**config.mk**
```make
export PLATFORM = asap7
export DESIGN_NAME = conway_grid_engine
export DESIGN_NICKNAME = d
export VERILOG_FILES = /design/src/rtl/conway_grid_engine.sv
export SDC_FILE = /design/constraint.sdc
export NUM_CORES = 1
export LEC_CHECK = 0
export BUFFER_PORTS_ARGS = -buffer_cell BUFx2_ASAP7_75t_R
export CORE_AREA = 1 1 21 21.2
export CORNER = TC
export CTS_CLUSTER_DIAMETER = 50
export DETAILED_ROUTE_END_ITERATION = 8
export DIE_AREA = 0 0 22 22.2
export GPL_ROUTABILITY_DRIVEN = 0
export PLACE_DENSITY = 0.82
export SYNTH_ARGS = -nofsm -noshare
export SYNTH_HDL_FRONTEND = slang
export SYNTH_SLANG_ARGS = --single-unit
```
**constraint.sdc**
```tcl
# times in ps, capacitances in fF
create_clock -name sys_clk -period 1250 [get_ports sys_clk]
set_clock_uncertainty 10 [all_clocks]
set_input_delay 250 -clock sys_clk [delete_from_list [all_inputs] [get_ports sys_clk]]
set_output_delay 250 -clock sys_clk [all_outputs]
set_load 1 [all_outputs]
```
**src/rtl/conway_grid_engine.sv**
```systemverilog
// Game of Life core: ROWS x COLS register grid with row load, single-step, and
// free-run at one generation per PERIOD clocks. Also tracks generations, population and stable/extinct.
module conway_grid_engine #(
  parameter int ROWS           = 8,
  parameter int COLS           = 8,
  parameter int WRAP           = 0,
  parameter int PERIOD         = 4,
  parameter int HALT_ON_STABLE = 1,
  localparam int RW    = (ROWS > 1) ? $clog2(ROWS) : 1,
  localparam int POP_W = $clog2(ROWS * COLS + 1)
) (
  input  logic                   sys_clk,
  input  logic                   Reset,
  input  logic                   load_en,
  input  logic [RW-1:0]          load_row,
  input  logic [COLS-1:0]        load_data,
  input  logic                   clear,
  input  logic                   run_toggle,
  input  logic                   step,
  output logic [ROWS*COLS-1:0]   grid,
  output logic [15:0]            gen_count,
  output logic [POP_W-1:0]       population,
  output logic                   running,
  output logic                   halted,
  output logic                   stable,
  output logic                   extinct
);

  localparam int N      = ROWS * COLS;
  localparam int TICK_W = (PERIOD > 1) ? $clog2(PERIOD) : 1;

  typedef enum logic [1:0] {S_IDLE, S_RUN, S_HALTED} state_t;

  state_t              state_q, state_d;
  logic [N-1:0]        grid_q, grid_d, next_gen;
  logic [15:0]         gen_q, gen_d;
  logic [TICK_W-1:0]   tick_q, tick_d;
  logic                stable_q, stable_d;
  logic                extinct_q, extinct_d;
  logic                running_q, halted_q;
  logic                row_hit, load_ok, tick_hit, do_upd;

  // Next generation, fully parallel: one 8-neighbour counter per cell.
  for (genvar r = 0; r < ROWS; r++) begin : g_row
    for (genvar c = 0; c < COLS; c++) begin : g_col
      localparam int RU = (r + ROWS - 1) % ROWS;
      localparam int RD = (r + 1) % ROWS;
      localparam int CL = (c + COLS - 1) % COLS;
      localparam int CR = (c + 1) % COLS;
      localparam bit HU = (WRAP != 0) || (r > 0);
      localparam bit HD = (WRAP != 0) || (r < ROWS - 1);
      localparam bit HL = (WRAP != 0) || (c > 0);
      localparam bit HR = (WRAP != 0) || (c < COLS - 1);

      logic [7:0] nb;
      logic [3:0] n;

      assign nb[0] = (HU && HL) ? grid_q[RU*COLS + CL] : 1'b0;
      assign nb[1] = HU         ? grid_q[RU*COLS + c ] : 1'b0;
      assign nb[2] = (HU && HR) ? grid_q[RU*COLS + CR] : 1'b0;
      assign nb[3] = HL         ? grid_q[r*COLS  + CL] : 1'b0;
      assign nb[4] = HR         ? grid_q[r*COLS  + CR] : 1'b0;
      assign nb[5] = (HD && HL) ? grid_q[RD*COLS + CL] : 1'b0;
      assign nb[6] = HD         ? grid_q[RD*COLS + c ] : 1'b0;
      assign nb[7] = (HD && HR) ? grid_q[RD*COLS + CR] : 1'b0;

      assign n = 4'($countones(nb));
      assign next_gen[r*COLS + c] = (n == 4'd3) | (grid_q[r*COLS + c] & (n == 4'd2));
    end
  end

  always_comb begin
    row_hit = 1'b0;
    for (int r = 0; r < ROWS; r++) begin
      if (load_row == RW'(r)) row_hit = 1'b1;
    end
  end

  assign load_ok  = load_en && (state_q != S_RUN) && row_hit;
  assign tick_hit = (state_q == S_RUN) && (tick_q == TICK_W'(PERIOD - 1));

  always_comb begin
    state_d   = state_q;
    grid_d    = grid_q;
    gen_d     = gen_q;
    stable_d  = stable_q;
    extinct_d = extinct_q;
    tick_d    = '0;
    do_upd    = 1'b0;

    if (clear) begin
      state_d   = S_IDLE;
      grid_d    = '0;
      gen_d     = '0;
      stable_d  = 1'b0;
      extinct_d = 1'b0;
    end else if (load_ok) begin
      for (int r = 0; r < ROWS; r++) begin
        if (load_row == RW'(r)) grid_d[r*COLS +: COLS] = load_data;
      end
      gen_d     = '0;
      stable_d  = 1'b0;
      extinct_d = 1'b0;
    end else if (run_toggle) begin
      state_d = (state_q == S_RUN) ? S_IDLE : S_RUN;
    end else if (state_q == S_RUN) begin
      if (tick_hit) begin
        do_upd = 1'b1;
        if ((HALT_ON_STABLE != 0) && ((next_gen == grid_q) || (next_gen == '0)))
          state_d = S_HALTED;
      end else begin
        tick_d = tick_q + 1'b1;
      end
    end else if (step) begin
      do_upd = 1'b1;
    end

    if (do_upd) begin
      grid_d    = next_gen;
      gen_d     = gen_q + 16'd1;
      stable_d  = (next_gen == grid_q);
      extinct_d = (next_gen == '0);
    end
  end

  always_ff @(posedge sys_clk) begin
    if (Reset) begin
      state_q   <= S_IDLE;
      grid_q    <= '0;
      gen_q     <= '0;
      tick_q    <= '0;
      stable_q  <= 1'b0;
      extinct_q <= 1'b0;
      running_q <= 1'b0;
      halted_q  <= 1'b0;
    end else begin
      state_q   <= state_d;
      grid_q    <= grid_d;
      gen_q     <= gen_d;
      tick_q    <= tick_d;
      stable_q  <= stable_d;
      extinct_q <= extinct_d;
      running_q <= (state_d == S_RUN);
      halted_q  <= (state_d == S_HALTED);
    end
  end

  assign grid       = grid_q;
  assign gen_count  = gen_q;
  assign population = POP_W'($countones(grid_q));
  assign running    = running_q;
  assign halted     = halted_q;
  assign stable     = stable_q;
  assign extinct    = extinct_q;

endmodule

```
# Word-level counts from Yosys, hierarchy flattened
# Cells that the tools add are included.
# Widths: inputs -> output; s select.
[word_totals]
wordCells = 639
inputBits = 17
output_inout_bits = 91
ff_bits = 88
[classes]
bitwise = 129
eq_ne = 141
muxes = 39
addsub = 291
n_reduce_logical = 24
[op_table]
columns = ["cell", "count"]
rows = [
  ["$eq 4x2->1 const B", 128],
  ["$add 2x2->3", 100],
  ["$add 1x1->2", 98],
  ["$mux 64", 3],
  ["$add 3x4->4", 26],
  ["$add 4x4->4", 17],
  ["$and 1x1->1", 64],
  ["$eq 64x64->1", 1],
  ["$logic_not 64->1", 1],
  ["$mux 8", 8],
  ["$or 1x1->1", 64],
  ["$mux 16", 3],
  ["$add 1x4->4", 8],
  ["$add 3x3->4", 8],
  ["$reduce_bool 3->1", 9],
  ["$add 4x4->5", 4],
  ["$mux 1", 19],
  ["$add 1x2->3", 6],
  ["$add 2x1->3", 6],
  ["$add 16x1->16 const B", 1],
  ["$add 3x1->4", 4],
  ["$add 4x1->4", 4],
  ["$reduce_and 2->1", 8],
  ["$add 4x3->4", 3],
  ["17 further kinds", 31],
]

# Longest topological paths before layout
# Gate-level depths: netlist (run 1).
[depth]
ltp_word = 15
mapped_depth = 25
depth_no_buf = 23

# Worst setup path before layout (run 1)
# Ideal clock, no wire load.
[synth_path]
kind = "register -> output"
start = "reg grid_q[18] (netlist: grid[18])"
end = "out population[5]"
path_stages_with_launch = 23
required_time_ps = 990.0
t_arrival_ps = 813.0
setup_slack_ps = 177.0
path_buffers = 3
path_cell_list = "DFFHQNx1 BUFx2 BUFx2 BUFx2 XNOR2x2 XOR2x2 FAx1 XOR2x2 XNOR2x2 FAx1 NOR2x1 AO21x1 FAx1 INVx1 FAx1 INVx1 FAx1 FAx1 INVx1 OA21x2 OA21x2 OAI22x1 XNOR2x2"
[synth_via]
elab_chain_len = 6
[synth_lines]
columns = ["element", "line_no", "text"]
rows = [
  ["start: declaration", "35", "logic [N-1:0] grid_q, grid_d, next_gen;"],
  ["start signal: assignment", "138", "grid_q <= grid_d;"],
  ["$add 1x1->2 (not written as such)", "150", "assign population = POP_W'($countones(grid_q));"],
  ["$add 2x2->3 (not written as such)", "150", ""],
  ["$add 3x3->4 (not written as such)", "150", ""],
  ["$add 4x4->5 (not written as such)", "150", ""],
  ["$add 5x5->6 (not written as such)", "150", ""],
  ["$add 6x6->7 (not written as such)", "150", ""],
  ["end: declaration", "22", "output logic [POP_W-1:0] population,"],
]
# No other way between the ends.

# Final worst setup path (run 1)
[layout_path]
start = "reg grid_q[24] (netlist: grid[24])"
end = "out population[5]"
# Same word-level chain as after synthesis.

==> qor.txt, run 1 <==
Slew HR -> 27.4%
top cells by area, synth -> XNOR2x2 (12%), DFFHQNx1 (10%), FAx1 (6.7%), OA211x2 (6.0%), XOR2x2 (5.3%)
sequential area share after synthesis -> 10.4%
# diodes -> 0
Clock Power Share -> 6.1%
Initial Util -> 62.1%
Clock Latency Late Sink -> 72 ps
CTS tree -> done
Period minus WS final -> 1214 ps
Syn Nets -> 2167
Switch Pwr -> 481 uW
VDD IR-drop max -> 5.30 mV
Setup crit end kind -> output pin
routed len/inst -> 3.13 um
largest net degree at the start of global routing -> 45
Yosys reg bits -> 88
Sink Count -> 88
Netlist cell types -> 46
Clk pin slew, worst setup/hold paths -> 32 ps
post-DP HPWL -> 5460 um
Setup Viol. Count Final -> 0
Pwr per Cell Area -> 4020 nW/um^2
Post-Synthesis Cells -> 2069
Global Route Usage Sum -> 16.6%
clk buf depth -> 2
CP Data Required Time -> 990 ps
CTS Buf Count -> 9
async set-reset flop share out of synthesis -> 0%
GRT overflow -> 0
Layout Nets -> 2170
via count -> 21100
commonest cells in the netlist -> INVx1 (223), XNOR2x2 (181), BUFx2 (146)
dpl cell area -> 251 um^2
status -> complete, no violations
arrival time worst endpoint -> 954 ps
crit path kind -> reg2out
IO Port Bufs -> 107
Fin. Hold Viols -> 0
f_max -> 0.824 GHz
die span in x -> 22 um
Synth area leader -> XNOR2x2
count leader, synth -> INVx1
Root Buffer -> BUFx4
P_int -> 538 uW
most common flop cell mapped by yosys -> DFFHQNx1
share of layout cells above drive strength 1 -> 40.4%
min-delay worst type -> reg2reg
startpoint types -> flip-flop
top-area cell type share of the netlist area -> 11.8%
Design Area, Final -> 254 um^2
Combinational Power Share -> 83.8%
first-pass iteration count of the detailed router -> 4
Die Y -> 22.2 um
IO Count -> 108
Synth Cell Area -> 247 um^2
syn avg cell area -> 0.119 um^2
residual DRC count -> 0
RSZ-0062 raised after global routing -> false
Reg power frac -> 10.1%
Initial DRC Count -> 610
final WL -> 6960 um
Slew @ Worst Pin -> 232 ps
first-pass GRT wire length -> 10100 um
Area Overhead vs Synth -> 2.64%
row cnt -> 74
die area -> 488 um^2
H-tree depth -> 3
fin cells -> 2225
Slowest-stage cell, CP -> DFFHQNx1
core area -> 398 um^2
maximum fanout along the worst path -> 12
Sw Share -> 47.2%
Max Cap Viol -> 0
post-route ant nets -> 0
Lkg Pwr -> 204 nW
placed cells -> 2209
CP cell instances -> NOR2x1 > AND2x2 > AO221x1 > INVx1 > FAx1 > INVx1 > FAx1 > INVx1 > FAx1 > INVx1 > FAx1 > INVx1 > FAx1 > INVx1 > FAx1 > INVx1 > FAx1 > FAx1 > INVx1 > OA21x2 > OA21x2 > OAI22x1 > XNOR2x2 > BUFx2
setup_tns -> 0 ps
DR vias/cell -> 9.47
fin crit share -> 97.1%
yosys warns -> 1
vias in the first global route -> 17700
Worst path max stage delay -> 103 ps
Max Slew Vio Count -> 0
[power groups by stage]
stage	Combinational, mW	Sequential [mW]	Clock (mW)
floorplan	0.709	0.0968	0
global placement	0.847	0.106	0
detailed placement	0.856	0.106	0
CTS	0.858	0.102	0.0613
global route	0.890	0.103	0.0632
finish	0.854	0.103	0.0621
[flip-flops by register name, summed over array words and instances (netlist names)]
name and flops:
extinct 1, running 1, state_q 2, grid 64, stable 1, halted 1, tick_q 2, gen_count 16
[cell families (layout without fill, tap and decap cells)]
family,Yosys count,after routing,share of synthesized area [%]
adder cells (fa/ha/maj),149,149,10.3
buffers and inverters,395,403,9.21
flip-flops,88,88,10.4
XOR/XNOR,263,263,17.1
AND/OR/NAND/NOR,605,605,23.0
AO/OA/AOI/OAI,569,569,30.0
[layout make-up]
cell class / count / area, um^2
clock buffers: 11 / 1.47
well taps: 148 / 4.32
multi-input cells: 1586 / 199
flip-flops and latches: 88 / 25.7
inverters: 224 / 9.81
repair buffers: 163 / 12.9
clock inverters: 5 / 0.744
fillers: 2036 / 145
[layer usage]
layer	wire (um)	GRT usage (%)
M7	3	0
M6	1	0
M5	294	4.36
M4	1240	6.06
M3	3450	34.8
M2	1960	35.6
[worst max-delay path, delay by kind of cell (launching register included)]
| family | cells | cell delay (ps) |
|---|---|---|
| adder cells (fa/ha/maj) | 8 | 366 |
| buffers and inverters | 9 | 180 |
| flip-flops | 1 | 103 |
| AO/OA/AOI/OAI | 4 | 102 |
| AND/OR/NAND/NOR | 2 | 90 |
| XOR/XNOR | 1 | 38 |
[layout by cell type, fill, tap and decap left out, drive strengths merged, types with 5 or more instances in the layout]
| cell type | count |
|---|---|
| AND2 | 67 |
| OA31 | 8 |
| BUF | 174 |
| AO32 | 21 |
| MAJ | 68 |
| OR5 | 7 |
| OAI21 | 46 |
| AO222 | 8 |
| DFFHQN | 88 |
| AOI221 | 13 |
| INV | 228 |
| OA21 | 40 |
| NOR3 | 12 |
| FA | 81 |
| OR4 | 46 |
| AOI21 | 43 |
| AND4 | 27 |
| AOI22 | 18 |
| XNOR2 | 182 |
| AO221 | 62 |
| NAND2 | 86 |
| OA22 | 8 |
| AND5 | 26 |
| XOR2 | 81 |
| OA211 | 128 |
| AO21 | 83 |
| AOI211 | 63 |
| NOR2 | 133 |
| AO31 | 10 |
| AO22 | 7 |
| NAND3 | 13 |
| AO211 | 5 |
| OR3 | 60 |
| OR2 | 47 |
| AND3 | 81 |
[path summary, 6_finish.rpt]
path              endpoint  cells past startpoint  slack, ps      start
max          population[5]                     24         36   grid[24]
min              tick_q[1]                      1         47  tick_q[1]
max reg2reg        running                     13        476   grid[47]
min reg2reg      tick_q[1]                      1         47  tick_q[1]
[what timing repair did]
item | in CTS | in global routing
setup buffers | 0 | 0
hold buffers | 0 | 0
endpoints found under the setup margin | 0 | 1
resized for setup | 0 | 4
[stage by stage]
step	hold WS (ps)	util, %	setup slack, ps	total power, mW
final	47.0	63.7	35.8	1.02
after global routing	49.9	63.7	0.760	1.06
after floorplan	44.2	-	177	0.806
after CTS	47.9	63.7	26.7	1.02
after detailed placement	48.6	63.1	109	0.962
after global placement	46.5	63.1	133	0.953
No activity file was read; power rests on OpenSTA's default activity.
==> run 2, diff against run 1 <==
Settings changed: CTS_BUF_LIST set to BUFx16f_ASAP7_75t_R, CTS_CLUSTER_SIZE set to 24.
==> qor.txt, run 2 (synthesized netlist as in run 1, its figures left out) <==
status -> complete, no violations
Die Y -> 22.2 um (unchanged)
Fin. Hold Viols -> 0 (unchanged)
Slowest-stage cell, CP -> DFFHQNx1
first-pass iteration count of the detailed router -> 5 (+1)
fin crit share -> 96.6% (-0.53 points)
critical path's top delay family -> adder cells
startpoint types -> flip-flop
residual DRC count -> 0 (unchanged)
cts hold-fix bufs -> 0 (unchanged)
Setup Viol. Count Final -> 0 (unchanged)
Lkg Pwr -> 207 nW (+1.5%)
GRT overflow -> 0 (unchanged)
CTS Buf Count -> 9 (unchanged)
via count -> 20900 (-1.0%)
min-delay worst type -> reg2reg
Setup crit end kind -> output pin
final WL -> 6960 um (about the same)
crit path kind -> reg2out
setup_tns -> 0 ps (unchanged)
DR vias/cell -> 9.38 (-1.0%)
core area -> 398 um^2 (unchanged)
H-tree depth -> 3 (unchanged)
fin cells -> 2225 (unchanged)
# diodes -> 0 (unchanged)
CTS tree -> done
Design Area, Final -> 255 um^2 (+0.68%)
CP cell instances -> NOR2x1 > AO221x1 > INVx1 > FAx1 > INVx1 > FAx1 > INVx1 > FAx1 > INVx1 > FAx1 > INVx1 > FAx1 > INVx1 > FAx1 > INVx1 > FAx1 > FAx1 > INVx1 > OA21x2 > OA21x2 > OAI22x1 > XNOR2x2 > BUFx2
CP Data Required Time -> 990 ps (about the same)
IO Port Bufs -> 107 (unchanged)
placed cells -> 2209 (unchanged)
first-pass GRT wire length -> 10100 um (+0.42%)
worst setup margin -> 42.5 ps (+6.65 ps)
row cnt -> 74 (unchanged)
Max Cap Viol -> 0 (unchanged)
vias in the first global route -> 17800 (+0.54%)
clk buf depth -> 2 (unchanged)
f_max -> 0.828 GHz (+0.55%)
post-route ant nets -> 0 (unchanged)
Layout Nets -> 2170 (unchanged)
Root Buffer -> BUFx16f
Pwr per Cell Area -> 4150 nW/um^2 (+3.3%)
dpl ws -> 109 ps (unchanged)
Slew HR -> 27.6% (+0.24 points)
Worst path max stage delay -> 115 ps (+13 ps)
highest-count cells in the layout ignoring fill and taps -> INVx1 (223), XNOR2x2 (181), NOR2x1 (132)
IO Count -> 108 (unchanged)
Clk pin slew, worst setup/hold paths -> 13 ps (-19 ps)
Max Slew Vio Count -> 0 (unchanged)
Setup Fix Bufs, Post-CTS -> 0 (unchanged)
Clock Latency Late Sink -> 52 ps (-20 ps)
post-DP HPWL -> 5460 um (unchanged)
Sink Count -> 88 (unchanged)
Initial Util -> 62.1% (unchanged)
die area -> 488 um^2 (unchanged)
maximum fanout along the worst path -> 17 (+5)
VDD IR-drop max -> 5.30 mV (about the same)
Global Route Usage Sum -> 16.7% (+0.089 points)
worst path bufs/invs -> 9 (unchanged)
final core occ -> 64.1% (+0.44 points)
Slew @ Worst Pin -> 232 ps (-0.777 ps)
total power -> 1.06 mW (+4.0%)
Area Overhead vs Synth -> 3.34%
RSZ-0062 raised after global routing -> false
max reg flops -> 64 (unchanged)
most common cell after layout, fill and taps aside -> INVx1
largest net degree at the start of global routing -> 45 (unchanged)
arrival time worst endpoint -> 948 ps (-7 ps)
dpl cell area -> 251 um^2 (unchanged)
WHS -> 48.1 ps (+1.10 ps)
Initial DRC Count -> 715 (+17%)
share of layout cells above drive strength 1 -> 40.2% (-0.19 points)
Period minus WS final -> 1208 ps (-6.65 ps)
Post-CTS Resized -> 0 (unchanged)
routed len/inst -> 3.13 um (about the same)
die span in x -> 22 um (unchanged)
[run 2: cell types whose count changed in the layout (fill, tap and decap cells not counted)]
cell / change
BUFx16f: +10
BUFx4f: -1
BUFx24: -1
BUFx4: -9
DFFHQNx1: +4
DFFHQNx2: -4
INVx2: +1
[run 2: path summary, 6_finish.rpt]
check,from,slack [ps],depth (start not counted),end
setup reg to reg,grid[47],475,13,running
hold / removal,tick_q[1],48,1,tick_q[1]
setup / recovery,grid[19],42,23,population[5]
hold reg to reg,tick_q[1],48,1,tick_q[1]
[run 2: final cells by class]
type / instances / area (um^2)
multi-input combinational: 1586 / 199
clock inverter: 6 / 0.802
sequential: 88 / 25.7
inverter: 224 / 9.81
tap: 148 / 4.32
clock buffer: 10 / 3.21
fill: 2010 / 143
timing repair buffer: 163 / 12.9
[run 2: report_power, final]
| group | switching [mW] | leakage [nW] | internal (mW) | total (mW) |
|---|---|---|---|---|
| clock | 0.0431 | 5.85 | 0.0578 | 0.101 |
| combinational | 0.431 | 181 | 0.424 | 0.855 |
| sequential | 0.0137 | 19.7 | 0.0903 | 0.104 |
| total | 0.488 | 207 | 0.572 | 1.06 |
[run 2: worst register-to-register path, delay by kind of cell, from the launching register on]
kind	cells	stage delay, ps
buf+inv	1	88
compound gates	4	115
simple gates	6	221
fa+ha+maj	2	229
flops	1	104
[run 2: routing by layer]
layer  vias to the layer above  global-route usage [%]  routed length [um]
M5                           4                    4.40                 276
M1                        7186                       -                   -
M4                         246                    5.94                1220
M2                       11400                    35.6                1980
M3                        2067                    35.3                3480
M7                           -                       0                   0
M6                           0                       0                   1
==> run 3, diff against run 2 <==
Settings changed: REMOVE_ABC_BUFFERS set to 1.
==> qor.txt, run 3 (synthesized netlist as in run 1, its figures left out) <==
DR WL M4 -> 1190 um (-2.5%)
post-DP HPWL -> 5380 um (-1.5%)
CTS Buf Count -> 9 (unchanged)
IO Count -> 108 (unchanged)
H-tree depth -> 3 (unchanged)
startpoint types -> flip-flop
cts hold-fix bufs -> 0 (unchanged)
die area -> 488 um^2 (unchanged)
Combinational Power Share -> 80.1% (-0.6 points)
Setup Fix Bufs, Post-CTS -> 0 (unchanged)
Routed M3 length -> 3470 um (-0.46%)
Global Route Usage Sum -> 16.7% (-0.073 points)
arrival time worst endpoint -> 940 ps (-8 ps)
Clock Latency Late Sink -> 52 ps (about the same)
Max Used Layer -> M7
critical path's top delay family -> adder cells
Max Cap Viol -> 0 (unchanged)
max reg flops -> 64 (unchanged)
Layout Nets -> 2168 (-0.092%)
min-delay worst type -> reg2reg
Root Buffer -> BUFx16f
core area -> 398 um^2 (unchanged)
stages on the worst setup path -> 23 (unchanged)
CP cell instances -> NOR2x1 > AO221x1 > INVx1 > FAx1 > INVx1 > FAx1 > INVx1 > FAx1 > INVx1 > FAx1 > INVx1 > FAx1 > INVx1 > FAx1 > INVx1 > FAx1 > FAx1 > INVx1 > OA21x2 > OA21x2 > OAI22x1 > XNOR2x2 > BUFx2
Post-CTS Resized -> 0 (unchanged)
Pwr per Cell Area -> 4170 nW/um^2 (+0.45%)
Sink Count -> 88 (unchanged)
row cnt -> 74 (unchanged)
final WL -> 6920 um (-0.60%)
DR vias/cell -> 9.43 (+0.60%)
setup_tns -> 0 ps (unchanged)
Sw Share -> 45.4% (-0.62 points)
worst path bufs/invs -> 9 (unchanged)
routed len/inst -> 3.11 um (-0.51%)
Worst path max stage delay -> 103 ps (-12 ps)
die span in x -> 22 um (unchanged)
Clock Power Share -> 10.1% (+0.6 points)
hold depth -> 1 (unchanged)
residual DRC count -> 0 (unchanged)
GRT overflow -> 0 (unchanged)
first-pass iteration count of the detailed router -> 4 (-1)
# diodes -> 0 (unchanged)
clk buf depth -> 2 (unchanged)
fin crit share -> 96.0% (-0.64 points)
post-route ant nets -> 0 (unchanged)
VDD IR-drop max -> 4.18 mV (-21%)
Area Overhead vs Synth -> 3.29% (about the same)
status -> complete, no violations
Slew @ Worst Pin -> 234 ps (+2.01 ps)
RSZ-0062 raised after global routing -> false
most common cell after layout, fill and taps aside -> INVx1
Lkg Pwr -> 207 nW (about the same)
Max Slew Vio Count -> 0 (unchanged)
Worst Setup EP -> population[5]
placed cells -> 2207 (-0.091%)
Die Y -> 22.2 um (unchanged)
Reg2Reg Launch Point -> grid[47]
first-pass GRT wire length -> 10100 um (-0.18%)
Initial Util -> 62.1% (unchanged)
via count -> 21000 (+0.51%)
vias in the first global route -> 17900 (+0.14%)
largest net degree at the start of global routing -> 45 (unchanged)
maximum fanout along the worst path -> 13 (-4)
final core occ -> 64.1% (about the same)
IO Port Bufs -> 107 (unchanged)
Critical path origin -> grid[10]
CP Data Required Time -> 990 ps (about the same)
wire length on M2 -> 1940 um (-1.9%)
crit path kind -> reg2out
Slowest-stage cell, CP -> DFFHQNx1
Slew HR -> 27.0% (-0.63 points)
Initial DRC Count -> 695 (-2.8%)
Setup crit end kind -> output pin
Fin. Hold Viols -> 0 (unchanged)
share of layout cells above drive strength 1 -> 40.1% (-0.058 points)
Clk pin slew, worst setup/hold paths -> 13 ps (about the same)
CTS tree -> done
Setup Viol. Count Final -> 0 (unchanged)
highest-count cells in the layout ignoring fill and taps -> INVx1 (223), XNOR2x2 (181), NOR2x1 (132)
P_int -> 581 uW (+1.6%)
f_max -> 0.834 GHz (+0.67%)
Reg power frac -> 9.7% (about the same)
worst-case reg-to-reg path depth -> 13 (unchanged)
worst r2r dst -> running
filler cell count -> 2028 (+0.90%)
Reg2Reg Setup Slack -> 471 ps (-4 ps)
fin cells -> 2223 (-0.090%)
Period minus WS final -> 1200 ps (-8.01 ps)
Switch Pwr -> 484 uW (-0.95%)
==> run 3: cell type report <==
class,instances,area (um^2),area share [%]
clock inverters,4,0.321,0.126
well taps,148,4.32,1.69
multi-input cells,1586,199,77.8
inverters,224,9.81,3.85
clock buffers,12,3.85,1.51
flip-flops and latches,88,25.7,10.1
repair buffers,161,12.6,4.93
==> run 3: power by group through the flow <==
stage	registers, mW	logic, mW	clock network, mW
after floorplan	0.126	0.668	0
after global placement	0.105	0.836	0
after detailed placement	0.106	0.846	0
after CTS	0.104	0.848	0.107
after global routing	0.104	0.886	0.109
final	0.104	0.853	0.108
==> run 3: how the worst min path moves through the flow <==
| stage | slack, ps | end | start |
|---|---|---|---|
| floorplan | 44 | tick_q[1] | tick_q[1] |
| global placement | 46 | tick_q[1] | tick_q[1] |
| detailed placement | 47 | tick_q[1] | tick_q[1] |
| CTS | 47 | tick_q[1] | tick_q[1] |
| global route | 49 | tick_q[1] | tick_q[1] |
| finish | 48 | tick_q[1] | tick_q[1] |
==> run 3: stage by stage <==
step           cell area, um^2  setup slack (ps)  hold slack [ps]  power, mW
2_1_floorplan              234               108             44.2      0.794
3_3_place_gp               251               127             45.9      0.942
3_5_place_dp               251               119             47.0      0.951
4_1_cts                    255              66.0             47.1       1.06
5_1_grt                    255              23.7             49.2       1.10
6_report                   255              50.5             47.6       1.06
==> run 3: routing by layer <==
metal  GRT usage [%]  vias up
M1                 -     7178
M2              35.3    11400
M3              35.0     2134
M4              5.50      264
M5              5.05       13
M6                 0        2
M7                 0        -
